### src/rtl/neuron_pkg.sv
// Shared width and clamp constants for the neuron multiply-accumulate datapath.
package neuron_pkg;

    localparam int WEIGHT_W = 19;
    localparam int PIXEL_W  = 10;
    localparam int PROD_W   = WEIGHT_W + PIXEL_W;
    localparam int ACC_W    = 26;

    localparam logic signed [ACC_W-1:0] ACC_MAX = {1'b0, {(ACC_W-1){1'b1}}};
    localparam logic signed [ACC_W-1:0] ACC_MIN = {1'b1, {(ACC_W-1){1'b0}}};

endpackage : neuron_pkg

### src/rtl/neuron_sat_add.sv
// Stateless saturating adder: product + accumulator, clamped to the accumulator range.
module neuron_sat_add
    import neuron_pkg::*;
#(
    parameter int PROD_W = neuron_pkg::PROD_W,
    parameter int ACC_W  = neuron_pkg::ACC_W
) (
    input  logic signed [PROD_W-1:0] prod_i,
    input  logic signed [ACC_W-1:0]  acc_i,
    output logic signed [ACC_W-1:0]  sum_o
);

    // One guard bit above the wider operand makes the raw sum exact.
    localparam int SUM_W = ((PROD_W > ACC_W) ? PROD_W : ACC_W) + 1;

    localparam logic signed [SUM_W-1:0] SUM_MAX = {{(SUM_W-ACC_W+1){1'b0}}, {(ACC_W-1){1'b1}}};
    localparam logic signed [SUM_W-1:0] SUM_MIN = ~SUM_MAX;

    logic signed [SUM_W-1:0] prod_ext;
    logic signed [SUM_W-1:0] acc_ext;
    logic signed [SUM_W-1:0] sum_full;

    // NOTE: combinational logic uses blocking '=' and assigns every output a
    // default first, so no path can leave a value held and infer a latch.
    always_comb begin
        prod_ext = {{(SUM_W-PROD_W){prod_i[PROD_W-1]}}, prod_i};
        acc_ext  = {{(SUM_W-ACC_W){acc_i[ACC_W-1]}}, acc_i};
        sum_full = prod_ext + acc_ext;
        sum_o    = sum_full[ACC_W-1:0];
        if (sum_full > SUM_MAX) begin
            sum_o = SUM_MAX[ACC_W-1:0];
        end else if (sum_full < SUM_MIN) begin
            sum_o = SUM_MIN[ACC_W-1:0];
        end
    end

endmodule : neuron_sat_add

### src/rtl/neuron.sv
// Two-stage pipelined neuron: signed weight x unsigned pixel product register,
// followed by a saturating accumulator that drives Out_o straight from a flop.
module neuron
    import neuron_pkg::*;
#(
    parameter int WEIGHT_W = neuron_pkg::WEIGHT_W,
    parameter int PIXEL_W  = neuron_pkg::PIXEL_W,
    parameter int ACC_W    = neuron_pkg::ACC_W
) (
    input  logic                       Clk_i,
    input  logic                       GlobalReset_i,
    input  logic signed [WEIGHT_W-1:0] Weight_i,
    input  logic        [PIXEL_W-1:0]  Pixel_i,
    input  logic                       Mult_en_i,
    input  logic                       Add_en_i,
    output logic signed [ACC_W-1:0]    Out_o
);

    localparam int PRODUCT_W = WEIGHT_W + PIXEL_W;

    logic signed [PRODUCT_W-1:0] weight_ext;
    logic signed [PRODUCT_W-1:0] pixel_ext;
    logic signed [PRODUCT_W-1:0] prod_d, prod_q;
    logic signed [ACC_W-1:0]     acc_d, acc_q;
    logic signed [ACC_W-1:0]     sat_sum;

    neuron_sat_add #(
        .PROD_W (PRODUCT_W),
        .ACC_W  (ACC_W)
    ) u_sat_add (
        .prod_i (prod_q),
        .acc_i  (acc_q),
        .sum_o  (sat_sum)
    );

    // The pixel gets a zero top bit, so the signed product is exact in PRODUCT_W bits.
    always_comb begin
        weight_ext = {{(PRODUCT_W-WEIGHT_W){Weight_i[WEIGHT_W-1]}}, Weight_i};
        pixel_ext  = {{(PRODUCT_W-PIXEL_W){1'b0}}, Pixel_i};
        prod_d     = '0;
        acc_d      = acc_q;
        if (Mult_en_i) begin
            prod_d = weight_ext * pixel_ext;
        end
        if (Add_en_i) begin
            acc_d = sat_sum;
        end
    end

    // NOTE: state registers use non-blocking '<=' so every flop samples the
    // pre-edge values and the two stages advance together without races.
    always_ff @(posedge Clk_i) begin
        if (GlobalReset_i) begin
            prod_q <= '0;
            acc_q  <= '0;
        end else begin
            prod_q <= prod_d;
            acc_q  <= acc_d;
        end
    end

    assign Out_o = acc_q;

endmodule : neuron

### config.mk
export PLATFORM = asap7
export DESIGN_NAME = neuron
export DESIGN_NICKNAME = d
export VERILOG_FILES = /design/src/rtl/neuron_pkg.sv /design/src/rtl/neuron_sat_add.sv /design/src/rtl/neuron.sv
export SDC_FILE = /design/constraint.sdc
export NUM_CORES = 1
export LEC_CHECK = 0
export BUFFER_PORTS_ARGS = -buffer_cell BUFx2_ASAP7_75t_R
export CAP_MARGIN = 10
export CELL_PAD_IN_SITES_DETAIL_PLACEMENT = 1
export CELL_PAD_IN_SITES_GLOBAL_PLACEMENT = 1
export CORE_MARGIN = 1.2
export CORE_UTILIZATION = 49
export CORNER = TC
export CTS_CLUSTER_DIAMETER = 50
export DETAILED_ROUTE_END_ITERATION = 6
export PLACE_DENSITY_LB_ADDON = 0.3
export SETUP_SLACK_MARGIN = 5.0
export SLEW_MARGIN = 5
export SYNTH_ARGS = -nofsm -noshare
export SYNTH_HDL_FRONTEND = slang
export SYNTH_HIERARCHICAL = 1
export SYNTH_MINIMUM_KEEP_SIZE = 0
export SYNTH_SLANG_ARGS = --single-unit
### constraint.sdc
# times in ps, capacitances in fF
create_clock -name Clk_i -period 960 [get_ports Clk_i]
set_input_delay 192 -clock Clk_i [delete_from_list [all_inputs] [get_ports Clk_i]]
set_output_delay 192 -clock Clk_i [all_outputs]
set_load 0.5 [all_outputs]
==> impl_metrics.tcl, run 1 <==
set metrics [dict create \
    reg2reg_slack_ps 318 \
    cts_resized 0 \
    fillers 2394 \
    synth_top_area_share_pct 20.5 \
    grt.overflow.total 0 \
    start_util_pct 49.6 \
    gp_congestion 0.555 \
    hold_violations 0 \
    synthesis.area_um2 158 \
    dieArea_um2 416 \
    grt_first_pass_wirelength_mm 4.87 \
    clkLatencyLatePin_ps 61 \
    buffer_ports.inserted 58 \
    worst_ep_required_time_ps 1007 \
    routed_wl_mm 2.85 \
    hold_start "Out_o[24]" \
    cts_tree "built" \
    ys_types 41 \
    tns_ps 0 \
    cts-htree-levels 2 \
    synthFlopType "DFFHQNx1" \
    route.layer.m2.wl_mm 1.18 \
    setup_viol 0 \
    ys_async_sr_fraction_pct 0 \
    syn_avg_cell_area_um2 0.110 \
    startpoint_type "primary input" \
    cts.clk_slew.worst_paths_ps 33 \
    die_h_um 20.4 \
    top_layer "M5" \
    yosysTopAreaCell "FAx1" \
    reg2reg_from "Out_o[0]" \
    drc 0 \
    cts-root-buf "BUFx4" \
    core-area_um2 319 \
    reg2reg_depth 18 \
    whs_path_depth 2 \
    grt_pass1_vias 10400 \
    fin_crit_ps 875 \
    grt_max_degree 53 \
    path_cells "BUFx2, AND2x2, FAx1, XOR2x2, FAx1, INVx1, FAx1, INVx1, FAx1, XNOR2x1, OR4x1, AO211x2, AO21x1, AO21x1, AO21x1, XOR2x2, NOR2x1" \
    rsz0062_at_grt "false" \
    area_growth_pct 3.42 \
    rows 66 \
    final_util_pct 51.3 \
    syn_inst 1440 \
    pwr_density_cell_nw_per_um2 8050 \
    vias_per_cell 6.49 \
    fin_skew_ps 4.27 \
    top_level_ports 59 \
    slew_violations 0 \
    critPathMaxStageDelay_ps 148 \
    dr_total_vias 10300 \
    grtUsageTotal_pct 8.62 \
    synth_compound_area_share_pct 11.8 \
    cp.depth 17 \
    cts_setup_buffers 0 \
    wire_per_inst_um 1.80 \
    yosys_warnings 33 \
    syn-num-nets 1632 \
    cp_slowest_cell "FAx1" \
    tightest_slew_ps 221 \
    drt_iter0_drc 222 \
    cts_buffers 5 \
    cts_buffer_depth 2 \
    synth_seq_cells 55 \
    cpLargestDelayFamily "adder cells" \
    endpoint_kind "flop" \
    fin_nets 1643 \
    arrival_ps 922 \
    antenna_left 0 \
    numClockSinks 55 \
    synth_comb_area_leader "adder cells" \
    antenna_cells 0 \
    drive_above_1_share_pct 43.3 \
    finalCritPeriodShare_pct 91.1 \
    status "finished clean" \
    crit_type "primary input to flop" \
    worstHoldEndpoint "Out_o[24]" \
    synthAdderAreaFrac_pct 24.9 \
    fmax_ghz 1.14 \
    synthSimpleGateAreaFrac_pct 24.3 \
    ys_seq_area_share_pct 10.1 \
    dp_hpwl_mm 2.51 \
    m4_length_um 150 \
    min_path_type "flop to flop" \
    relSlewSlack_pct 30.8 \
    path_max_fanout 23 \
    crit_top_cell "FAx1" \
    reg2reg_to "Out_o[1]" \
    whs_ps 84.3 \
    ys_top_cells_by_area "FAx1 (20%), AND2x2 (13%), DFFHQNx1 (10%)" \
    ctsHoldBuffers 0 \
    p_leak_nw 125 \
    ir_drop_v 0.00287 \
    synthXorXnorAreaFrac_pct 15.9 \
    wl_m3_mm 1.49 \
    drv_cap 0 \
    path_buf_inv 3 \
    first_pass_iters 4 \
    die_w_um 20.4 \
]
[final cells by class]
class,instances,area (µm²),area share [%]
Multi-Input combinational cell,963,122,74.4
Sequential cell,55,16.0,9.78
Inverter,361,15.8,9.63
Timing Repair Buffer,65,4.90,2.99
Tap cell,132,3.85,2.35
Clock buffer,6,0.948,0.578
Clock inverter,2,0.394,0.240
[state kept, by name, summed over array words and instances, names as in the netlist]
register / count
prod_q: 29
Out_o: 26
[metal layers]
metal	vias to the layer above	track usage, %
M4	27	0.866
M7	-	0
M3	322	18.8
M5	0	0.882
M1	3981	-
M6	0	0
M2	5958	20.9
[where the power goes]
part           leakage [nW]  internal (mW)  switching [mW]
Combinational           112          0.593           0.579
Clock                  1.53         0.0211          0.0236
Sequential             12.4         0.0983         0.00386
Total                   125          0.712           0.607
[synthesized netlist by cell type (all sizes together), types with 5 or more instances]
cell type	number
DFFHQN	55
AND4	19
OA211	37
OR3	6
BUF	61
INV	361
OR2	19
XOR2	81
NOR2	25
AO21	61
FA	159
OAI21	5
XNOR2	75
AO221	5
OA21	27
AOI21	5
AND2	245
NAND2	73
MAJ	54
AOI211	6
AND3	30
[through the flow]
step / std cells / area (µm²) / setup WS, ps / power [mW]
final: 1584 / 164 / 85.1 / 1.32
after global routing: 1584 / 164 / 49.1 / 1.38
after CTS: 1584 / 164 / 84.0 / 1.33
after detailed placement: 1576 / 163 / 14.9 / 1.28
after global placement: 1576 / 163 / 30.4 / 1.27
after floorplan: 1440 / 158 / 74.6 / 1.19
[tightest hold or removal path, cell delays in order (launching register included)]
cell	delay (ps)
DFFHQNx1	52
INVx1	16
OA211x2	34
[kinds of logic after synthesis]
logic type                 Yosys count
and+or+nand+nor                    430
buffers and inverters              422
adders and majority gates          213
AOI/OAI and AO/OA                  164
xor gates and xnor gates           156
DFF                                 55
[worst max path at each step]
stage | start | endpoint
floorplan | Pixel_i[7] | prod_q[19]
global placement | Pixel_i[6] | prod_q[19]
detailed placement | Pixel_i[6] | prod_q[19]
CTS | Pixel_i[6] | prod_q[19]
global route | Pixel_i[3] | prod_q[19]
finish | Pixel_i[6] | prod_q[19]
[cell usage in the layout (no fill, tap or decap), types with 4 or more instances in the layout]
| cell type | instances |
|---|---|
| OA211x2 | 37 |
| AND2x2 | 244 |
| BUFx3 | 6 |
| BUFx4 | 5 |
| AND3x1 | 30 |
| FAx1 | 159 |
| AOI21x1 | 5 |
| OR2x2 | 19 |
| BUFx2 | 58 |
| NOR3x1 | 4 |
| AND4x1 | 18 |
| XNOR2x1 | 11 |
| XOR2x2 | 81 |
| OAI22x1 | 4 |
| NAND2x1 | 73 |
| OR3x1 | 6 |
| OAI21x1 | 5 |
| XNOR2x2 | 64 |
| INVx1 | 361 |
| DFFHQNx1 | 55 |
| AO221x1 | 5 |
| AO21x2 | 19 |
| NOR2x1 | 25 |
| AOI211x1 | 6 |
| OA21x2 | 27 |
| AO21x1 | 42 |
| MAJx2 | 54 |
Power figures use the tool's default switching activity.
==> run 2, diff against run 1 <==
--- a/config.mk
+++ b/config.mk
@@ -10,7 +10,7 @@
 export CELL_PAD_IN_SITES_DETAIL_PLACEMENT = 1
 export CELL_PAD_IN_SITES_GLOBAL_PLACEMENT = 1
 export CORE_MARGIN = 1.2
-export CORE_UTILIZATION = 49
+export CORE_UTILIZATION = 45
 export CORNER = TC
 export CTS_CLUSTER_DIAMETER = 50
 export DETAILED_ROUTE_END_ITERATION = 6
==> constraint.sdc (replaced) <==
# times in ps, capacitances in fF
create_clock -name Clk_i -period 790 [get_ports Clk_i]
set_input_delay 158 -clock Clk_i [delete_from_list [all_inputs] [get_ports Clk_i]]
set_output_delay 158 -clock Clk_i [all_outputs]
set_load 0.5 [all_outputs]
==> impl_metrics.tcl, run 2 (same netlist as run 1, synthesis figures left out) <==
set metrics [dict create \
    cts_resized 0 \
    tns_ps 0 \
    rsz0062_at_grt "true" \
    critPathMaxStageDelay_ps 75 \
    core-area_um2 343 \
    path_cells "BUFx2, BUFx3, AND2x2, FAx1, INVx1, FAx1, INVx1, FAx1, INVx1, FAx1, INVx1, FAx1, XOR2x2, BUFx3, NAND2x1, OAI21x1, AO21x1, AO221x1, AO221x1, XOR2x2, AND2x2" \
    fin_skew_ps 4.87 \
    gp_congestion 0.566 \
    antenna_left 0 \
    p_leak_nw 146 \
    drv_cap 0 \
    rows 68 \
    hold_violations 0 \
    vias_per_cell 6.29 \
    cts-root-buf "BUFx4" \
    grt_first_pass_wirelength_mm 5.26 \
    cts_setup_buffers 0 \
    drive_above_1_share_pct 49.1 \
    area_growth_pct 13.3 \
    tightest_slew_ps 223 \
    die_h_um 21.2 \
    finalCritPeriodShare_pct 96.1 \
    slew_violations 0 \
    pwr-share-clk_pct 2.8 \
    start_util_pct 46.2 \
    multiInputGateArea_um2 122 \
    setup_viol 0 \
    place_worst_setup_slack_ps -51.5 \
    top_level_ports 59 \
    endpoint_kind "flop" \
    grtUsageTotal_pct 8.49 \
    whs_path_depth 2 \
    cpLargestDelayFamily "adder cells" \
    fin_nets 1806 \
    grt_max_degree 53 \
    final_util_pct 52.3 \
    reg2reg_depth 18 \
    internal_power_mw 1.15 \
    cts-htree-levels 2 \
    startpoint_type "primary input" \
    status "finished clean" \
    pwr_density_cell_nw_per_um2 10900 \
    dieArea_um2 448 \
    cts_buffer_depth 2 \
    worst_ep_required_time_ps 840 \
    path_buf_inv 7 \
    routed_wl_mm 3.06 \
    numClockSinks 55 \
    crit_type "primary input to flop" \
    buffer_ports.inserted 58 \
    wire_per_inst_um 1.75 \
    seq_power_share_pct 6.4 \
    relSlewSlack_pct 30.4 \
    ctsHoldBuffers 0 \
    antenna_cells 0 \
    drc 0 \
    dp_hpwl_mm 2.80 \
    fillers 2582 \
    cp.depth 21 \
    dp_cells 1737 \
    crit_top_cell "FAx1" \
    top_register "prod_q" \
    first_pass_iters 4 \
    grt_pass1_vias 11100 \
    fin_ws_ps 30.5 \
    largest_reg_flops 29 \
    dr_total_vias 11000 \
    min_path_type "flop to flop" \
    die_w_um 21.2 \
    final_cell_mix "INVx1 (361), AND2x2 (236), FAx1 (159)" \
    cts_buffers 5 \
    seqCellArea_um2 16.0 \
    arrival_ps 809 \
    power_frac_comb_pct 90.8 \
    switchingPower_mw 0.808 \
    layout_commonest_cell "INVx1" \
    whs_ps 84.1 \
    clkLatencyLatePin_ps 62 \
    cp_slowest_cell "FAx1" \
    fmax_ghz 1.32 \
    grt.overflow.total 0 \
    fin_cells 1751 \
    cts_tree "built" \
    drt_iter0_drc 249 \
    cts.clk_slew.worst_paths_ps 33 \
    path_max_fanout 16 \
    ir_drop_v 0.00446 \
    switching_share_pct 41.3 \
    fin_crit_ps 760 \
]
==> run 2: cell type report <==
class | instances | area share (%)
clock buffers | 6 | 0.528
clock inverters | 2 | 0.138
inverters | 361 | 8.79
multi-input cells | 963 | 68.2
flip-flops and latches | 55 | 8.93
well taps | 136 | 2.21
repair buffers | 228 | 11.2
==> run 2: worst reg2reg max path: stages, from the launching register on <==
cell,delay [ps]
DFFHQNx1,54
INVx1,29
AND2x2,32
FAx1,24
INVx1,19
MAJx2,26
MAJx2,30
AOI211x1,31
OA31x2,39
OA21x2,33
OA21x2,25
AO21x1,25
FAx1,66
OR3x1,39
OA31x2,54
OA21x2,52
INVx1,10
NAND2x1,8
OA211x2,43
==> run 2: worst paths after layout <==
path                   start    endpoint  slack [ps]
setup / recovery  Pixel_i[6]  prod_q[26]          30
hold / removal      Out_o[3]    Out_o[3]          84
setup reg to reg    Out_o[0]    Out_o[1]         149
hold reg to reg     Out_o[3]    Out_o[3]          84
==> run 2: metal layers <==
| layer | share of wire [%] | GRT usage [%] | wire length, µm |
|---|---|---|---|
| M4 | 4.9 | 0.958 | 150 |
| M2 | 42 | 20.2 | 1280 |
| M6 | 0 | 0 | 0 |
| M5 | 0.75 | 0.836 | 23 |
| M3 | 52 | 18.7 | 1600 |
| M7 | 0 | 0 | 0 |
==> run 2: power groups by stage <==
stage          Combinational (mW)  Clock (mW)  Sequential, mW
2_1_floorplan                1.33           0           0.128
6_report                     1.78      0.0557           0.124
3_5_place_dp                 1.77           0           0.128
5_1_grt                      1.86      0.0589           0.125
3_3_place_gp                 1.74           0           0.128
4_1_cts                      1.77      0.0567           0.124
==> run 2: per-stage QoR <==
step	total power, mW	instance area, µm²
finish	1.96	180
global placement	1.87	178
detailed placement	1.89	178
CTS	1.95	179
global route	2.04	180
floorplan	1.45	161
==> run 3, diff against run 2 <==
--- a/config.mk
+++ b/config.mk
@@ -7,10 +7,10 @@
 export LEC_CHECK = 0
 export BUFFER_PORTS_ARGS = -buffer_cell BUFx2_ASAP7_75t_R
 export CAP_MARGIN = 10
-export CELL_PAD_IN_SITES_DETAIL_PLACEMENT = 1
+export CELL_PAD_IN_SITES_DETAIL_PLACEMENT = 0
 export CELL_PAD_IN_SITES_GLOBAL_PLACEMENT = 1
 export CORE_MARGIN = 1.2
-export CORE_UTILIZATION = 45
+export CORE_UTILIZATION = 40
 export CORNER = TC
 export CTS_CLUSTER_DIAMETER = 50
 export DETAILED_ROUTE_END_ITERATION = 6
==> impl_metrics.tcl, run 3 (same netlist as run 1, synthesis figures left out) <==
set metrics [dict create \
    drv_cap 0 \
    startpoint_type "primary input" \
    fin_skew_ps 5.48 \
    slew_violations 0 \
    die_h_um 22.3 \
    cts_buffer_depth 2 \
    rsz0062_at_grt "false" \
    critPathMaxStageDelay_ps 67 \
    pwr_density_cell_nw_per_um2 10600 \
    vias_per_cell 6.15 \
    multiInputGateArea_um2 122 \
    cts-root-buf "BUFx4" \
    grt_pass1_vias 10300 \
    routed_wl_mm 2.89 \
    dieArea_um2 498 \
    fin_cells 1760 \
    cts_tree "built" \
    whs_ps 84.3 \
    grt_first_pass_wirelength_mm 4.93 \
    crit_top_cell "FAx1" \
    path_buf_inv 6 \
    gp_congestion 0.575 \
    reg2reg_to "Out_o[1]" \
    grt_max_degree 53 \
    cp.depth 20 \
    reg2reg_slack_ps 158 \
    finalCritPeriodShare_pct 95.7 \
    cts.clk_slew.worst_paths_ps 34 \
    largest_reg_flops 29 \
    start_util_pct 40.6 \
    crit_type "primary input to flop" \
    layout_commonest_cell "INVx1" \
    fillers 2118 \
    dp_cells 1750 \
    cp_slowest_cell "FAx1" \
    path_max_fanout 12 \
    relSlewSlack_pct 31.0 \
    reg2reg_from "Out_o[0]" \
    dp_hpwl_mm 2.64 \
    clkLatencyLatePin_ps 62 \
    min_path_type "flop to flop" \
    numClockSinks 55 \
    antenna_left 0 \
    status "finished clean" \
    path_cells "BUFx2, BUFx3, AND2x2, FAx1, INVx1, FAx1, INVx1, FAx1, INVx1, FAx1, INVx1, FAx1, XOR2x2, AND4x1, OA211x2, OR2x2, AOI211x1, XNOR2x2, XNOR2x1, AND2x4" \
    rows 73 \
    cts-htree-levels 2 \
    tightest_slew_ps 221 \
    worst_ep_required_time_ps 840 \
    drive_above_1_share_pct 49.1 \
    fmax_ghz 1.32 \
    critPathLaunch "Pixel_i[5]" \
    reg2reg_depth 18 \
    area_growth_pct 13.4 \
    finalPower_mw 1.90 \
    ir_drop_v 0.00402 \
    grtUsageTotal_pct 7.18 \
    tns_ps 0 \
    buffer_ports.inserted 58 \
    top_level_ports 59 \
    drc 0 \
    setup_viol 0 \
    first_pass_iters 4 \
    final_cell_mix "INVx1 (361), AND2x2 (236), FAx1 (159)" \
    fin_nets 1805 \
    top_register "prod_q" \
    endpoint_kind "flop" \
    core-area_um2 391 \
    antenna_cells 0 \
    cts_buffers 5 \
    worstSetupEndpoint "prod_q[28]" \
    cpLargestDelayFamily "adder cells" \
    seqCellArea_um2 16.0 \
    drt_iter0_drc 243 \
    fin_crit_ps 756 \
    wire_per_inst_um 1.64 \
    dr_total_vias 10800 \
    grt.overflow.total 0 \
    p_leak_nw 146 \
    hold_violations 0 \
    die_w_um 22.3 \
    final_util_pct 46.0 \
    arrival_ps 806 \
]
-- run 3: cell types whose count changed in the layout (fill, tap and decap cells not counted) --
cell	previous run	this run
INVx6	0	2
INVx8	1	0
BUFx10	0	1
BUFx3	153	147
BUFx24	1	0
INVx5	1	0
BUFx6f	17	22
-- run 3: worst min-delay path by stage --
stage	endpoint	cells after the start	slack, ps	start
2_1_floorplan	Out_o[22]	2	82	Out_o[22]
3_3_place_gp	Out_o[19]	2	85	Out_o[19]
3_5_place_dp	Out_o[23]	2	85	Out_o[23]
4_1_cts	Out_o[23]	2	85	Out_o[23]
5_1_grt	Out_o[3]	2	88	Out_o[3]
6_report	Out_o[23]	2	84	Out_o[23]
-- run 3: report_power, final --
group | switching, mW | total [mW] | internal [mW]
clock network | 0.0290 | 0.0477 | 0.0187
registers | 0.00474 | 0.124 | 0.119
logic | 0.759 | 1.73 | 0.971
-- run 3: what timing repair did --
item	in CTS	in global routing
hold buffers	0	0
endpoints found under the setup margin	0	9
gates resized for setup	0	0
endpoints found under the hold margin	0	0
setup buffers	0	2
-- run 3: through the flow --
step	instance area [µm²]	setup WS, ps
CTS	180	27.3
global route	180	8.36
floorplan	161	-38.7
finish	180	34.3
global placement	179	-34.1
detailed placement	179	-44.0
-- run 3: worst register-to-register path: stages, from the launching register on --
cell and delay, ps:
DFFHQNx1 53, INVx1 25, AND2x2 30, FAx1 25, INVx1 19, MAJx2 27, MAJx2 31, AOI211x1 32
OA31x2 39, OA21x2 33, OA21x2 25, AO21x1 27, FAx1 66, OR3x1 38, OA31x2 56, OA21x2 43
INVx1 10, NAND2x1 8, OA211x2 43
-- run 3: final cells by class --
class,instances,share of cell area [%]
Clock buffer,6,0.397
Clock inverter,2,0.130
Inverter,361,8.78
Multi-Input combinational cell,963,68.1
Sequential cell,55,8.92
Tap cell,146,2.37
Timing Repair Buffer,227,11.3
-- run 3: per-layer routing --
metal	routed length, µm	vias up	track usage [%]
M1	-	4307	-
M2	1280	6092	18.3
M3	1410	405	14.6
M4	173	21	0.999
M5	25	0	0.741
M6	0	0	0
M7	0	-	0
